<file path="src/rtl/mem_copy_master.sv">
// mem_copy_master: word-by-word memory copy engine (read src+i, write dst+i).
// Every access waits for the memory done strobe and is abandoned after
// TIMEOUT cycles, which ends the transfer with err set.
// Optional feature: define MEM_COPY_FILL_EN to add fill_en/fill_value ports.
// In fill mode the read phase is skipped and fill_value is written to each word.
module mem_copy_master #(
    parameter int ADDR_W  = 16,
    parameter int DATA_W  = 16,
    parameter int TIMEOUT = 15
) (
    input  logic              clk,
    input  logic              RST,
    input  logic              start,
`ifdef MEM_COPY_FILL_EN
    input  logic              fill_en,
    input  logic [DATA_W-1:0] fill_value,
`endif
    input  logic [ADDR_W-1:0] src_addr,
    input  logic [ADDR_W-1:0] dst_addr,
    input  logic [ADDR_W-1:0] length,
    output logic              busy,
    output logic              done,
    output logic              err,
    output logic [ADDR_W-1:0] mem_address,
    output logic [DATA_W-1:0] mem_data,
    output logic              mem_read_signal,
    output logic              mem_write_signal,
    input  logic [DATA_W-1:0] mem_dataout,
    input  logic              mem_doneRead,
    input  logic              mem_doneWrite
);

    localparam int CW = $clog2(TIMEOUT + 1);

    typedef enum logic [1:0] {IDLE, RD, WR, DONE} state_t;

    state_t              state_q;
    logic [ADDR_W-1:0]   src_q, dst_q, len_q, idx_q;
    logic [CW-1:0]       cnt_q;
    logic                busy_q, done_q, err_q, rd_q, wr_q, fill_q;
    logic [ADDR_W-1:0]   addr_q;
    logic [DATA_W-1:0]   data_q, fval_q;

    // Start-time fill selection; constant zero when the feature is compiled out.
    logic                fill_start;
    logic [DATA_W-1:0]   fill_word;
`ifdef MEM_COPY_FILL_EN
    assign fill_start = fill_en;
    assign fill_word  = fill_value;
`else
    assign fill_start = 1'b0;
    assign fill_word  = '0;
`endif

    // Next word index after the current write completes.
    logic [ADDR_W-1:0]   idx_d;
    assign idx_d = idx_q + 1'b1;

    // Wait counter is zero only on the entry cycle of an access, so a done
    // flag left high by the memory from the previous access is ignored there.
    logic                wait_ok, wait_exp;
    assign wait_ok  = (cnt_q != '0);
    assign wait_exp = (cnt_q == CW'(TIMEOUT - 1));

    // Single FSM: all outputs are registers updated on transitions.
    always_ff @(posedge clk or posedge RST) begin
        if (RST) begin
            state_q <= IDLE;
            src_q   <= '0;
            dst_q   <= '0;
            len_q   <= '0;
            idx_q   <= '0;
            cnt_q   <= '0;
            busy_q  <= 1'b0;
            done_q  <= 1'b0;
            err_q   <= 1'b0;
            rd_q    <= 1'b0;
            wr_q    <= 1'b0;
            fill_q  <= 1'b0;
            addr_q  <= '0;
            data_q  <= '0;
            fval_q  <= '0;
        end else begin
            done_q <= 1'b0;
            case (state_q)
                IDLE: begin
                    if (start) begin
                        src_q  <= src_addr;
                        dst_q  <= dst_addr;
                        len_q  <= length;
                        idx_q  <= '0;
                        cnt_q  <= '0;
                        err_q  <= 1'b0;
                        busy_q <= 1'b1;
                        fill_q <= fill_start;
                        fval_q <= fill_word;
                        if (length == '0) begin
                            state_q <= DONE;
                            done_q  <= 1'b1;
                        end else if (fill_start) begin
                            state_q <= WR;
                            wr_q    <= 1'b1;
                            addr_q  <= dst_addr;
                            data_q  <= fill_word;
                        end else begin
                            state_q <= RD;
                            rd_q    <= 1'b1;
                            addr_q  <= src_addr;
                        end
                    end
                end
                RD: begin
                    if (wait_ok && mem_doneRead) begin
                        data_q  <= mem_dataout;
                        rd_q    <= 1'b0;
                        wr_q    <= 1'b1;
                        addr_q  <= dst_q + idx_q;
                        cnt_q   <= '0;
                        state_q <= WR;
                    end else if (wait_exp) begin
                        rd_q    <= 1'b0;
                        err_q   <= 1'b1;
                        done_q  <= 1'b1;
                        state_q <= DONE;
                    end else begin
                        cnt_q   <= cnt_q + 1'b1;
                    end
                end
                WR: begin
                    if (wait_ok && mem_doneWrite) begin
                        idx_q <= idx_d;
                        cnt_q <= '0;
                        if (idx_d == len_q) begin
                            wr_q    <= 1'b0;
                            done_q  <= 1'b1;
                            state_q <= DONE;
                        end else if (fill_q) begin
                            // Back-to-back writes: strobe stays high, address moves.
                            addr_q  <= dst_q + idx_d;
                            data_q  <= fval_q;
                        end else begin
                            wr_q    <= 1'b0;
                            rd_q    <= 1'b1;
                            addr_q  <= src_q + idx_d;
                            state_q <= RD;
                        end
                    end else if (wait_exp) begin
                        wr_q    <= 1'b0;
                        err_q   <= 1'b1;
                        done_q  <= 1'b1;
                        state_q <= DONE;
                    end else begin
                        cnt_q   <= cnt_q + 1'b1;
                    end
                end
                DONE: begin
                    busy_q  <= 1'b0;
                    state_q <= IDLE;
                end
                default: state_q <= IDLE;
            endcase
        end
    end

    assign busy             = busy_q;
    assign done             = done_q;
    assign err              = err_q;
    assign mem_address      = addr_q;
    assign mem_data         = data_q;
    assign mem_read_signal  = rd_q;
    assign mem_write_signal = wr_q;

endmodule

</file>
<file path="config.mk">
export PLATFORM = asap7
export DESIGN_NAME = mem_copy_master
export DESIGN_NICKNAME = d
export VERILOG_FILES = /design/src/rtl/mem_copy_master.sv
export SDC_FILE = /design/constraint.sdc
export NUM_CORES = 1
export LEC_CHECK = 0
export BUFFER_PORTS_ARGS = -buffer_cell BUFx3_ASAP7_75t_R
export CORE_MARGIN = 1
export CORE_UTILIZATION = 60
export CORNER = TC
export DETAILED_ROUTE_END_ITERATION = 6
export PLACE_DENSITY = 0.87
export SYNTH_ARGS = -nofsm -noshare
export SYNTH_HDL_FRONTEND = slang
export SYNTH_SLANG_ARGS = --single-unit
</file>
<file path="constraint.sdc">
# times in ps, capacitances in fF
create_clock -name clk -period 590 [get_ports clk]
set_input_delay 88.5 -clock clk [delete_from_list [all_inputs] [get_ports clk]]
set_output_delay 88.5 -clock clk [all_outputs]
set_load 1 [all_outputs]
</file>
==> flow_summary_export.csv, run 1 <==
group,metric,value,unit
route,drt_wl_total,2280,um
synth,synth.ff_latch_count,107,
clock_network,clock_pin_transition_on_the_worst_setup_and_hold_timing_paths,34,ps
setup_path,crit_path_max_incr_delay,98,ps
sta,setup_tns_final,0,ps
finish,fillers,916,
place,dpl.cell_count,1092,
route,detail_route.drc_violations,0,
synth,yosys-top-cells-count,"108 x OA21x2_ASAP7_75t_R, 107 x DFFASRHQNx1_ASAP7_75t_R, 86 x INVx1_ASAP7_75t_R, 80 x AO21x1_ASAP7_75t_R, 57 x NAND2x1_ASAP7_75t_R",
synth,synth.most_common_cell,"OA21x2_ASAP7_75t_R",
setup_path,critPathTopFamily,"simple AND/OR/NAND/NOR gates",
route,top_layer,"M5",
floorplanning,std_cell_rows,50,
route,vias_per_cell,7.37,
sta,achievable_clock_frequency,1.83,GHz
floorplanning,die_h,15.7,um
sta,timing.clock.skew,6.13,ps
setup_path,worst_reg2reg_path_startpoint,"idx_q[6]",
global_routing,global_route_usage_over_all_layers,0.115,
synth,yosysTopAreaCell,"DFFASRHQNx1_ASAP7_75t_R",
synth,netlist.area_leader.share,0.362,
route,route.detailed.wl_per_inst,2.06,um
setup_path,critPathLaunch,"idx_q[6]",
synth,ys_async_sr_fraction,1.00,
setup_path,rr_worst_depth,9,
synth,synth_seq_area_share,0.362,
synth,post_synth.cell_area_avg,0.137,um^2
route,drt_first_iter_violations,269,
route,amount_of_wire_on_m4_after_detailed_routing,356,um
run,drv_cap,0,
sta,layout_min_cycle_time,545,ps
sta,timing_max_transition_violations_final,0,
finish,multi_input_comb_area,63.4,um^2
floorplanning,boundaryPins,106,
setup_path,worst-r2r-setup-slack,45,ps
route,wirelength_m2,818,um
synth,ys.warnings.count,1,
clock_network,clock-sinks,107,
sta,final.period_utilization,0.924,
finish,proportion_of_layout_cells_with_a_drive_suffix_above_1,0.407,
finish,final-instance-count-excl-fill,1108,
clock_network,hold_bufs_inserted_after_cts,0,
floorplanning,die_width,15.7,um
setup_path,startpoint_type,"register",
synth,synth.distinct_cells,41,
sta,final-hold-violation-count,0,
place,gp_routability_congestion,0.633,
clock_network,cts-htree-levels,3,
route,via_count,8161,
clock_network,clk-insertion-delay-late,70,ps
pwr,power_density,11200,nW/um^2
clock_network,cts_root_buf,"BUFx4_ASAP7_75t_R",
pwr,vdd_drop_max,3.82,mV
synth,netlist_instances,815,
place,port_buffers,105,
setup_path,bufs_and_invs_on_worst_path,0,
setup_path,worstSetupPathType,"register to register",
setup_path,chain_of_cells_forming_the_critical_path,"OR3x1 > OA21x2 > OA21x2 > OR5x1 > OR5x1 > OR5x1 > OA21x2 > NAND2x2 > OA21x2",
finish,area_growth_syn_to_layout,14.5,%
hold_path,hold_end,"dst_q[6]",
route,postRouteAntennaNets,0,
setup_path,capturing_element_type_of_the_critical_path,"register",
sta,max-slew-margin-rel,0.220,
hold_path,hp-class,"input pin to register",
floorplanning,core_region_area,184,um^2
hold_path,holdPathStages,2,
setup_path,worst_r2r_endpoint,"mem_address[9]",
global_routing,globalRoute.totalOverflow,0,
finish,num_antenna_cells,0,
status,status,"finished, final reports clean",
pwr,power,1.44,mW
finish,fin_nets,1075,
global_routing,grt_max_degree,81,
clock_network,cts.repair_timing.setup_buffer_count,0,
floorplanning,die_area,245,um^2
finish,ff_latch_area,40.6,um^2
finish,final_util,0.698,
sta,timing_worst_slew_pin_value,250,ps
setup_path,required,642,ps
sta,grt_setup_unrepaired,"false",
hold_path,min_from,"dst_addr[6]",
synth,synth_ff_type,"DFFASRHQNx1_ASAP7_75t_R",
place,dpl.hpwl,1770,um
clock_network,ctsResizeCount,0,
clock_network,cts_buf_count,9,
clock_network,clockBufferDepth,2,
synth,post_syn_area,112,um^2
pwr,total_leakage_power,96.0,nW
synth,main_area_contributors_after_synthesis,"DFFASRHQNx1_ASAP7_75t_R 36%, OA21x2_ASAP7_75t_R 9.8%, XNOR2x2_ASAP7_75t_R 7.0%",
clock_network,tritoncts,"done",
route,drt_first_pass_iters,4,
sta,finalSetupViolations,0,
global_routing,wire_length_of_the_first_global_routing_pass,3660,um
global_routing,vias_in_the_first_global_route,7315,
setup_path,path_max_fanout,18,
floorplanning,initial_core_util,0.610,
setup_path,critical_path.slowest_cell,"DFFASRHQNx1_ASAP7_75t_R",
setup_path,cp_common_cell,"OA21x2_ASAP7_75t_R",
route,wl_m3,1050,um
sta,timing.hold.ws,33.3,ps
setup_path,worstPathArrival,597,ps
## flip-flops by register name, indices dropped and copies added (netlist names), 2 cells and up
signal       cells
dst_q           16
idx_q           16
len_q           16
mem_address     16
mem_data        16
src_q           16
cnt_q            4
state_q          2
## worst max path at each step
stage / endpoint / cells past startpoint
detailed placement: mem_address[9] / 9
global route: mem_address[9] / 9
finish: mem_address[9] / 9
global placement: mem_address[13] / 9
CTS: mem_address[9] / 9
floorplan: mem_address[15] / 14
## cell usage in the layout (no fill, tap or decap), types with 5 or more instances in the layout
cell | synthesis | layout
BUFx3_ASAP7_75t_R | 9 | 121
OA21x2_ASAP7_75t_R | 108 | 108
DFFASRHQNx1_ASAP7_75t_R | 107 | 107
TIEHIx1_ASAP7_75t_R | 1 | 107
INVx1_ASAP7_75t_R | 86 | 85
AO21x1_ASAP7_75t_R | 80 | 80
NAND2x1_ASAP7_75t_R | 57 | 57
XNOR2x2_ASAP7_75t_R | 49 | 49
OR2x2_ASAP7_75t_R | 29 | 29
OR3x1_ASAP7_75t_R | 29 | 29
XOR2x2_ASAP7_75t_R | 28 | 28
AND2x2_ASAP7_75t_R | 24 | 24
AND3x1_ASAP7_75t_R | 24 | 24
MAJx2_ASAP7_75t_R | 19 | 19
NOR2x1_ASAP7_75t_R | 18 | 18
OAI21x1_ASAP7_75t_R | 16 | 16
AO22x1_ASAP7_75t_R | 13 | 13
OR5x1_ASAP7_75t_R | 10 | 10
BUFx4_ASAP7_75t_R | 0 | 9
AO221x1_ASAP7_75t_R | 8 | 8
OR4x1_ASAP7_75t_R | 7 | 7
AND4x1_ASAP7_75t_R | 7 | 7
NOR3x1_ASAP7_75t_R | 5 | 5
OA31x2_ASAP7_75t_R | 5 | 5
## cell type report
cell class | instances | area share
flip-flops and latches | 107 | 0.316
multi-input cells | 571 | 0.494
clock inverters | 6 | 0.0100
repair buffers | 121 | 0.0825
clock buffers | 10 | 0.00875
inverters | 86 | 0.0295
tie cells | 107 | 0.0365
well taps | 100 | 0.0227
## metal layers
layer	vias up	GRT usage
M7	-	0
M6	0	0
M5	0	0.0219
M4	53	0.0435
M3	610	0.214
M2	4461	0.287
M1	3037	-
## stage by stage
step | setup slack [ps] | area [um^2]
after floorplan | 89.7 | 117
after global placement | 67.7 | 126
after detailed placement | 60.7 | 126
after CTS | 53.3 | 128
after global routing | 33.0 | 128
final | 45.0 | 128
## cells by family (layout without fill, tap and decap cells)
kind of cell | Yosys count | after routing | share of synthesized area
xor+xnor | 78 | 78 | 0.112
buf+inv | 136 | 223 | 0.0718
flops | 107 | 107 | 0.362
other cells | 1 | 107 | 0.000390
fa+ha+maj | 22 | 22 | 0.0277
compound gates | 256 | 256 | 0.248
simple gates | 215 | 215 | 0.178
## power breakdown
part / internal [mW] / total (mW) / switching, mW
Combinational: 0.494 / 0.886 / 0.393
Clock: 0.0421 / 0.122 / 0.0798
Sequential: 0.342 / 0.431 / 0.0888
## worst reg2reg max path, delay by kind of cell (launching register included)
kind            cells  stage delay (ps)
flops               1               98
compound gates      4              163
simple gates        5              266
(Power assumes the default switching activity.)
==> inputs of run 2 (changes only) <==
- CORE_UTILIZATION: 60 -> 44
- PLACE_DENSITY: 0.87 -> 0.69
==> flow_summary_export.csv, run 2 (synthesized netlist as in run 1, its figures left out) <==
group,metric,value,unit
route,via_count,8193,
setup_path,worstSetupPathType,"register to register",
hold_path,min_from,"dst_addr[13]",
place,dpl.hpwl,1840,um
route,drt_wl_total,2420,um
run,drv_cap,0,
sta,timing_max_transition_violations_final,0,
finish,ff_latch_area,40.6,um^2
global_routing,wire_length_of_the_first_global_routing_pass,3760,um
pwr,power_switching_share,0.392,
pwr,comb_power_share,0.615,
route,postRouteAntennaNets,0,
clock_network,cts_buf_count,9,
setup_path,capturing_element_type_of_the_critical_path,"register",
setup_path,worstPathArrival,599,ps
clock_network,hold_bufs_inserted_after_cts,0,
route,detail_route.drc_violations,0,
pwr,reported_net_switching_power,563,uW
finish,layout.cells.most_common,"BUFx3_ASAP7_75t_R",
sta,timing.clock.skew,7.45,ps
global_routing,vias_in_the_first_global_route,7130,
finish,fin_nets,1074,
finish,final_cell_area,128,um^2
finish,proportion_of_layout_cells_with_a_drive_suffix_above_1,0.406,
floorplanning,initial_core_util,0.449,
clock_network,clock-sinks,107,
route,drt_first_pass_iters,4,
clock_network,cts_root_buf,"BUFx4_ASAP7_75t_R",
pwr,power_density,11200,nW/um^2
setup_path,worst_r2r_endpoint,"mem_address[13]",
pwr,share_seq_of_total_power,0.304,
clock_network,clock_pin_transition_on_the_worst_setup_and_hold_timing_paths,37,ps
floorplanning,std_cell_rows,58,
pwr,power_report.internal_total,871,uW
place,gp_routability_congestion,0.594,
pwr,vdd_drop_max,4.10,mV
sta,timing.hold.ws,30.9,ps
setup_path,required,641,ps
global_routing,global_route_usage_over_all_layers,0.0897,
finish,multi_input_comb_area,63.4,um^2
clock_network,clk-insertion-delay-late,71,ps
clock_network,tritoncts,"done",
sta,grt_setup_unrepaired,"false",
place,port_buffers,105,
finish,commonest_cells_after_routing_fill_and_taps_aside,"118 x BUFx3_ASAP7_75t_R, 108 x OA21x2_ASAP7_75t_R, 107 x DFFASRHQNx1_ASAP7_75t_R, 107 x TIEHIx1_ASAP7_75t_R, 85 x INVx1_ASAP7_75t_R",
setup_path,startpoint_type,"register",
clock_network,cts-htree-levels,3,
setup_path,rr_worst_depth,9,
finish,final_util,0.515,
hold_path,holdPathStages,2,
global_routing,globalRoute.totalOverflow,0,
finish,num_antenna_cells,0,
sta,timing_worst_slew_pin_value,298,ps
clock_network,ctsResizeCount,0,
floorplanning,die_area,322,um^2
floorplanning,core_region_area,249,um^2
clock_network,cts.repair_timing.setup_buffer_count,0,
place,post_dp_cell_area,126,um^2
finish,fillers,1353,
status,status,"finished, final reports clean",
sta,final.period_utilization,0.928,
sta,layout_min_cycle_time,548,ps
global_routing,grt_max_degree,87,
sta,achievable_clock_frequency,1.83,GHz
sta,final-hold-violation-count,0,
sta,finalSetupViolations,0,
sta,max-slew-margin-rel,0.0699,
hold_path,hold_end,"dst_q[13]",
floorplanning,die_width,18.0,um
hold_path,hp-class,"input pin to register",
route,drt_first_iter_violations,213,
pwr,total_leakage_power,95.9,nW
finish,area_growth_syn_to_layout,14.6,%
pwr,p_clk_frac,0.081,
setup_path,path_max_fanout,18,
sta,setup_tns_final,0,ps
route,route.detailed.wl_per_inst,2.16,um
setup_path,worst_reg2reg_path_startpoint,"idx_q[4]",
setup_path,worst-r2r-setup-slack,42,ps
clock_network,clockBufferDepth,2,
route,vias_per_cell,7.30,
floorplanning,die_h,18.0,um
floorplanning,boundaryPins,106,
==> run 2: changes by cell type in the layout (fill, tap and decap cells not counted) <==
cell | before | now
CKINVDCx8_ASAP7_75t_R | 0 | 1
BUFx10_ASAP7_75t_R | 1 | 0
CKINVDCx5p33_ASAP7_75t_R | 2 | 1
BUFx6f_ASAP7_75t_R | 0 | 2
INVx4_ASAP7_75t_R | 0 | 1
CKINVDCx6p67_ASAP7_75t_R | 1 | 0
INVx3_ASAP7_75t_R | 2 | 3
BUFx3_ASAP7_75t_R | 121 | 118
==> run 2: per-layer routing <==
metal,global-route usage,vias up,wire length (um)
M1,-,3036,-
M2,0.241,4558,1050
M3,0.160,541,1060
M4,0.0257,58,260
M5,0.0173,0,55
M6,0,0,0
M7,0,-,0
==> run 2: power by group through the flow <==
stage,clock (mW),sequential (mW),combinational [mW]
global route,0.125,0.441,0.922
detailed placement,0,0.441,0.880
floorplan,0,0.415,0.784
global placement,0,0.441,0.875
finish,0.117,0.435,0.882
CTS,0.119,0.434,0.881
==> run 2: critical path, stage by stage, from the launching register on <==
cell and delay (ps):
DFFASRHQNx1_ASAP7_75t_R 97, OR3x1_ASAP7_75t_R 68, OA21x2_ASAP7_75t_R 45, OA21x2_ASAP7_75t_R 27, OR5x1_ASAP7_75t_R 45, OR5x1_ASAP7_75t_R 47, OR5x1_ASAP7_75t_R 55, OA21x2_ASAP7_75t_R 52
NAND2x2_ASAP7_75t_R 51, OA21x2_ASAP7_75t_R 36
==> run 2: how the worst max path moves through the flow <==
stage	from	end	slack [ps]	cells after the start
after CTS	idx_q[4]	mem_address[14]	49	9
final	idx_q[4]	mem_address[13]	42	9
after floorplan	idx_q[0]	mem_address[15]	90	14
after global routing	idx_q[4]	mem_address[12]	29	9
after detailed placement	idx_q[4]	mem_address[11]	56	9
after global placement	idx_q[4]	mem_address[1]	61	9
==> run 2: area by class of cell <==
cell class	instances	share of cell area
clock inverter	7	0.00851
multi-input combinational	571	0.494
tie	107	0.0364
sequential	107	0.316
inverter	86	0.0295
clock buffer	9	0.00715
tap	116	0.0263
timing repair buffer	120	0.0827
==> run 2: through the flow <==
step | cells | worst slack (ps) | total power [mW]
floorplan | 921 | 89.7 | 1.20
global placement | 1107 | 60.7 | 1.32
detailed placement | 1107 | 56.4 | 1.32
CTS | 1123 | 49.5 | 1.43
global route | 1123 | 29.4 | 1.49
finish | 1123 | 42.2 | 1.43
==> inputs of run 3 (changes only) <==
- CORE_UTILIZATION: 44 -> 45
- MAX_ROUTING_LAYER: unset -> M5
- PLACE_DENSITY: 0.69 -> 0.7
==> flow_summary_export.csv, run 3 (synthesized netlist as in run 1, its figures left out) <==
group,metric,value,unit
status,status,"finished, final reports clean",
sta,setup_tns_final,0,ps
clock_network,hold_bufs_inserted_after_cts,0,
clock_network,cts_buf_count,9,
sta,timing_worst_slew_pin_value,225,ps
floorplanning,die_h,17.8,um
setup_path,worstPathArrival,598,ps
floorplanning,std_cell_rows,58,
place,gp_routability_congestion,0.634,
global_routing,wire_length_of_the_first_global_routing_pass,3770,um
sta,final.period_utilization,0.922,
pwr,vdd_drop_max,3.97,mV
setup_path,chain_of_cells_forming_the_critical_path,"OR3x1 > OA21x2 > OA21x2 > OR5x1 > OR5x1 > OR5x1 > OA21x2 > NAND2x2 > OA21x2",
route,detail_route.drc_violations,0,
run,drv_cap,0,
route,wl_m3,1090,um
place,port_buffers,105,
pwr,total_leakage_power,95.9,nW
route,drt_first_iter_violations,215,
hold_path,hp-class,"input pin to register",
route,drt_wl_total,2420,um
finish,layout.cells.most_common,"BUFx3_ASAP7_75t_R",
finish,commonest_cells_after_routing_fill_and_taps_aside,"120 x BUFx3_ASAP7_75t_R, 108 x OA21x2_ASAP7_75t_R, 107 x DFFASRHQNx1_ASAP7_75t_R, 107 x TIEHIx1_ASAP7_75t_R, 85 x INVx1_ASAP7_75t_R",
setup_path,worst_setup_path_endpoint,"mem_address[13]",
finish,proportion_of_layout_cells_with_a_drive_suffix_above_1,0.407,
clock_network,ctsResizeCount,0,
floorplanning,boundaryPins,106,
route,route.detailed.wl_per_inst,2.15,um
global_routing,vias_in_the_first_global_route,7088,
clock_network,clockBufferDepth,2,
route,postRouteAntennaNets,0,
sta,max-slew-margin-rel,0.298,
route,vias_per_cell,7.06,
setup_path,critPathLaunch,"idx_q[6]",
sta,grt_setup_unrepaired,"false",
route,amount_of_wire_on_m4_after_detailed_routing,199,um
finish,num_antenna_cells,0,
place,dpl.hpwl,1850,um
floorplanning,die_area,316,um^2
sta,finalSetupViolations,0,
clock_network,cts.repair_timing.setup_buffer_count,0,
setup_path,worst_reg2reg_path_startpoint,"idx_q[6]",
sta,layout_min_cycle_time,544,ps
clock_network,cts_root_buf,"BUFx4_ASAP7_75t_R",
sta,timing.clock.skew,6.09,ps
place,dpl.cell_count,1108,
global_routing,grt_max_degree,56,
setup_path,critPathTopFamily,"simple AND/OR/NAND/NOR gates",
pwr,power_density,11200,nW/um^2
setup_path,worst_r2r_endpoint,"mem_address[13]",
sta,final-hold-violation-count,0,
setup_path,path_depth,9,
finish,final-instance-count-excl-fill,1124,
global_routing,globalRoute.totalOverflow,0,
setup_path,crit_path_max_incr_delay,96,ps
sta,timing_max_transition_violations_final,0,
setup_path,worstSetupPathType,"register to register",
clock_network,tritoncts,"done",
floorplanning,core_region_area,246,um^2
setup_path,bufs_and_invs_on_worst_path,0,
global_routing,global_route_usage_over_all_layers,0.120,
setup_path,cp_common_cell,"OA21x2_ASAP7_75t_R",
setup_path,rr_worst_depth,9,
floorplanning,die_width,17.8,um
setup_path,capturing_element_type_of_the_critical_path,"register",
clock_network,cts-htree-levels,3,
sta,achievable_clock_frequency,1.84,GHz
finish,fin_nets,1075,
route,wirelength_m2,1080,um
clock_network,clock_pin_transition_on_the_worst_setup_and_hold_timing_paths,36,ps
setup_path,required,644,ps
route,via_count,7933,
clock_network,clock-sinks,107,
setup_path,path_max_fanout,18,
route,drt_first_pass_iters,4,
setup_path,critical_path.slowest_cell,"DFFASRHQNx1_ASAP7_75t_R",
finish,area_growth_syn_to_layout,14.7,%
setup_path,worst-r2r-setup-slack,46,ps
clock_network,clk-insertion-delay-late,71,ps
floorplanning,initial_core_util,0.455,
setup_path,startpoint_type,"register",
run 3: worst min path at each step:
stage,start,to,slack [ps],cells after the start
floorplan,mem_write_signal,mem_write_signal,55,1
global placement,mem_write_signal,mem_write_signal,57,1
detailed placement,mem_write_signal,mem_write_signal,57,1
CTS,mem_dataout[14],mem_data[14],30,2
global route,mem_dataout[2],mem_data[2],26,2
finish,dst_addr[8],dst_q[8],32,2
run 3: area by class of cell:
cell class                      instances  area (um^2)
Tap cell                              116         3.38
Clock buffer                            9        0.919
Inverter                               86         3.79
Sequential cell                       107         40.6
Clock inverter                          7         1.17
Timing Repair Buffer                  121         10.6
Fill cell                            1338          118
Multi-Input combinational cell        571         63.4
Tie cell                              107         4.68
run 3: routing by layer:
metal / vias up / part of all wire / GRT usage
M1: 3037 / - / -
M5: 0 / 0.019 / 0.0194
M3: 389 / 0.45 / 0.167
M2: 4455 / 0.45 / 0.246
M7: - / 0 / -
M4: 52 / 0.082 / 0.0201
M6: 0 / 0 / -
run 3: power by group:
group          switching [mW]  internal (mW)
Clock                  0.0830         0.0357
Combinational           0.387          0.493
Sequential             0.0931          0.342
Total                   0.563          0.870
run 3: metrics by stage:
stage	hold WS, ps	power [mW]	utilization	cell area, um^2	setup WS [ps]
finish	31.5	1.43	0.522	129	46.3
global route	26.3	1.49	0.522	129	31.9
CTS	30.1	1.43	0.522	129	50.7
detailed placement	57.2	1.32	0.514	126	55.1
global placement	56.9	1.31	0.514	126	61.9
floorplan	55.1	1.20	-	117	89.7
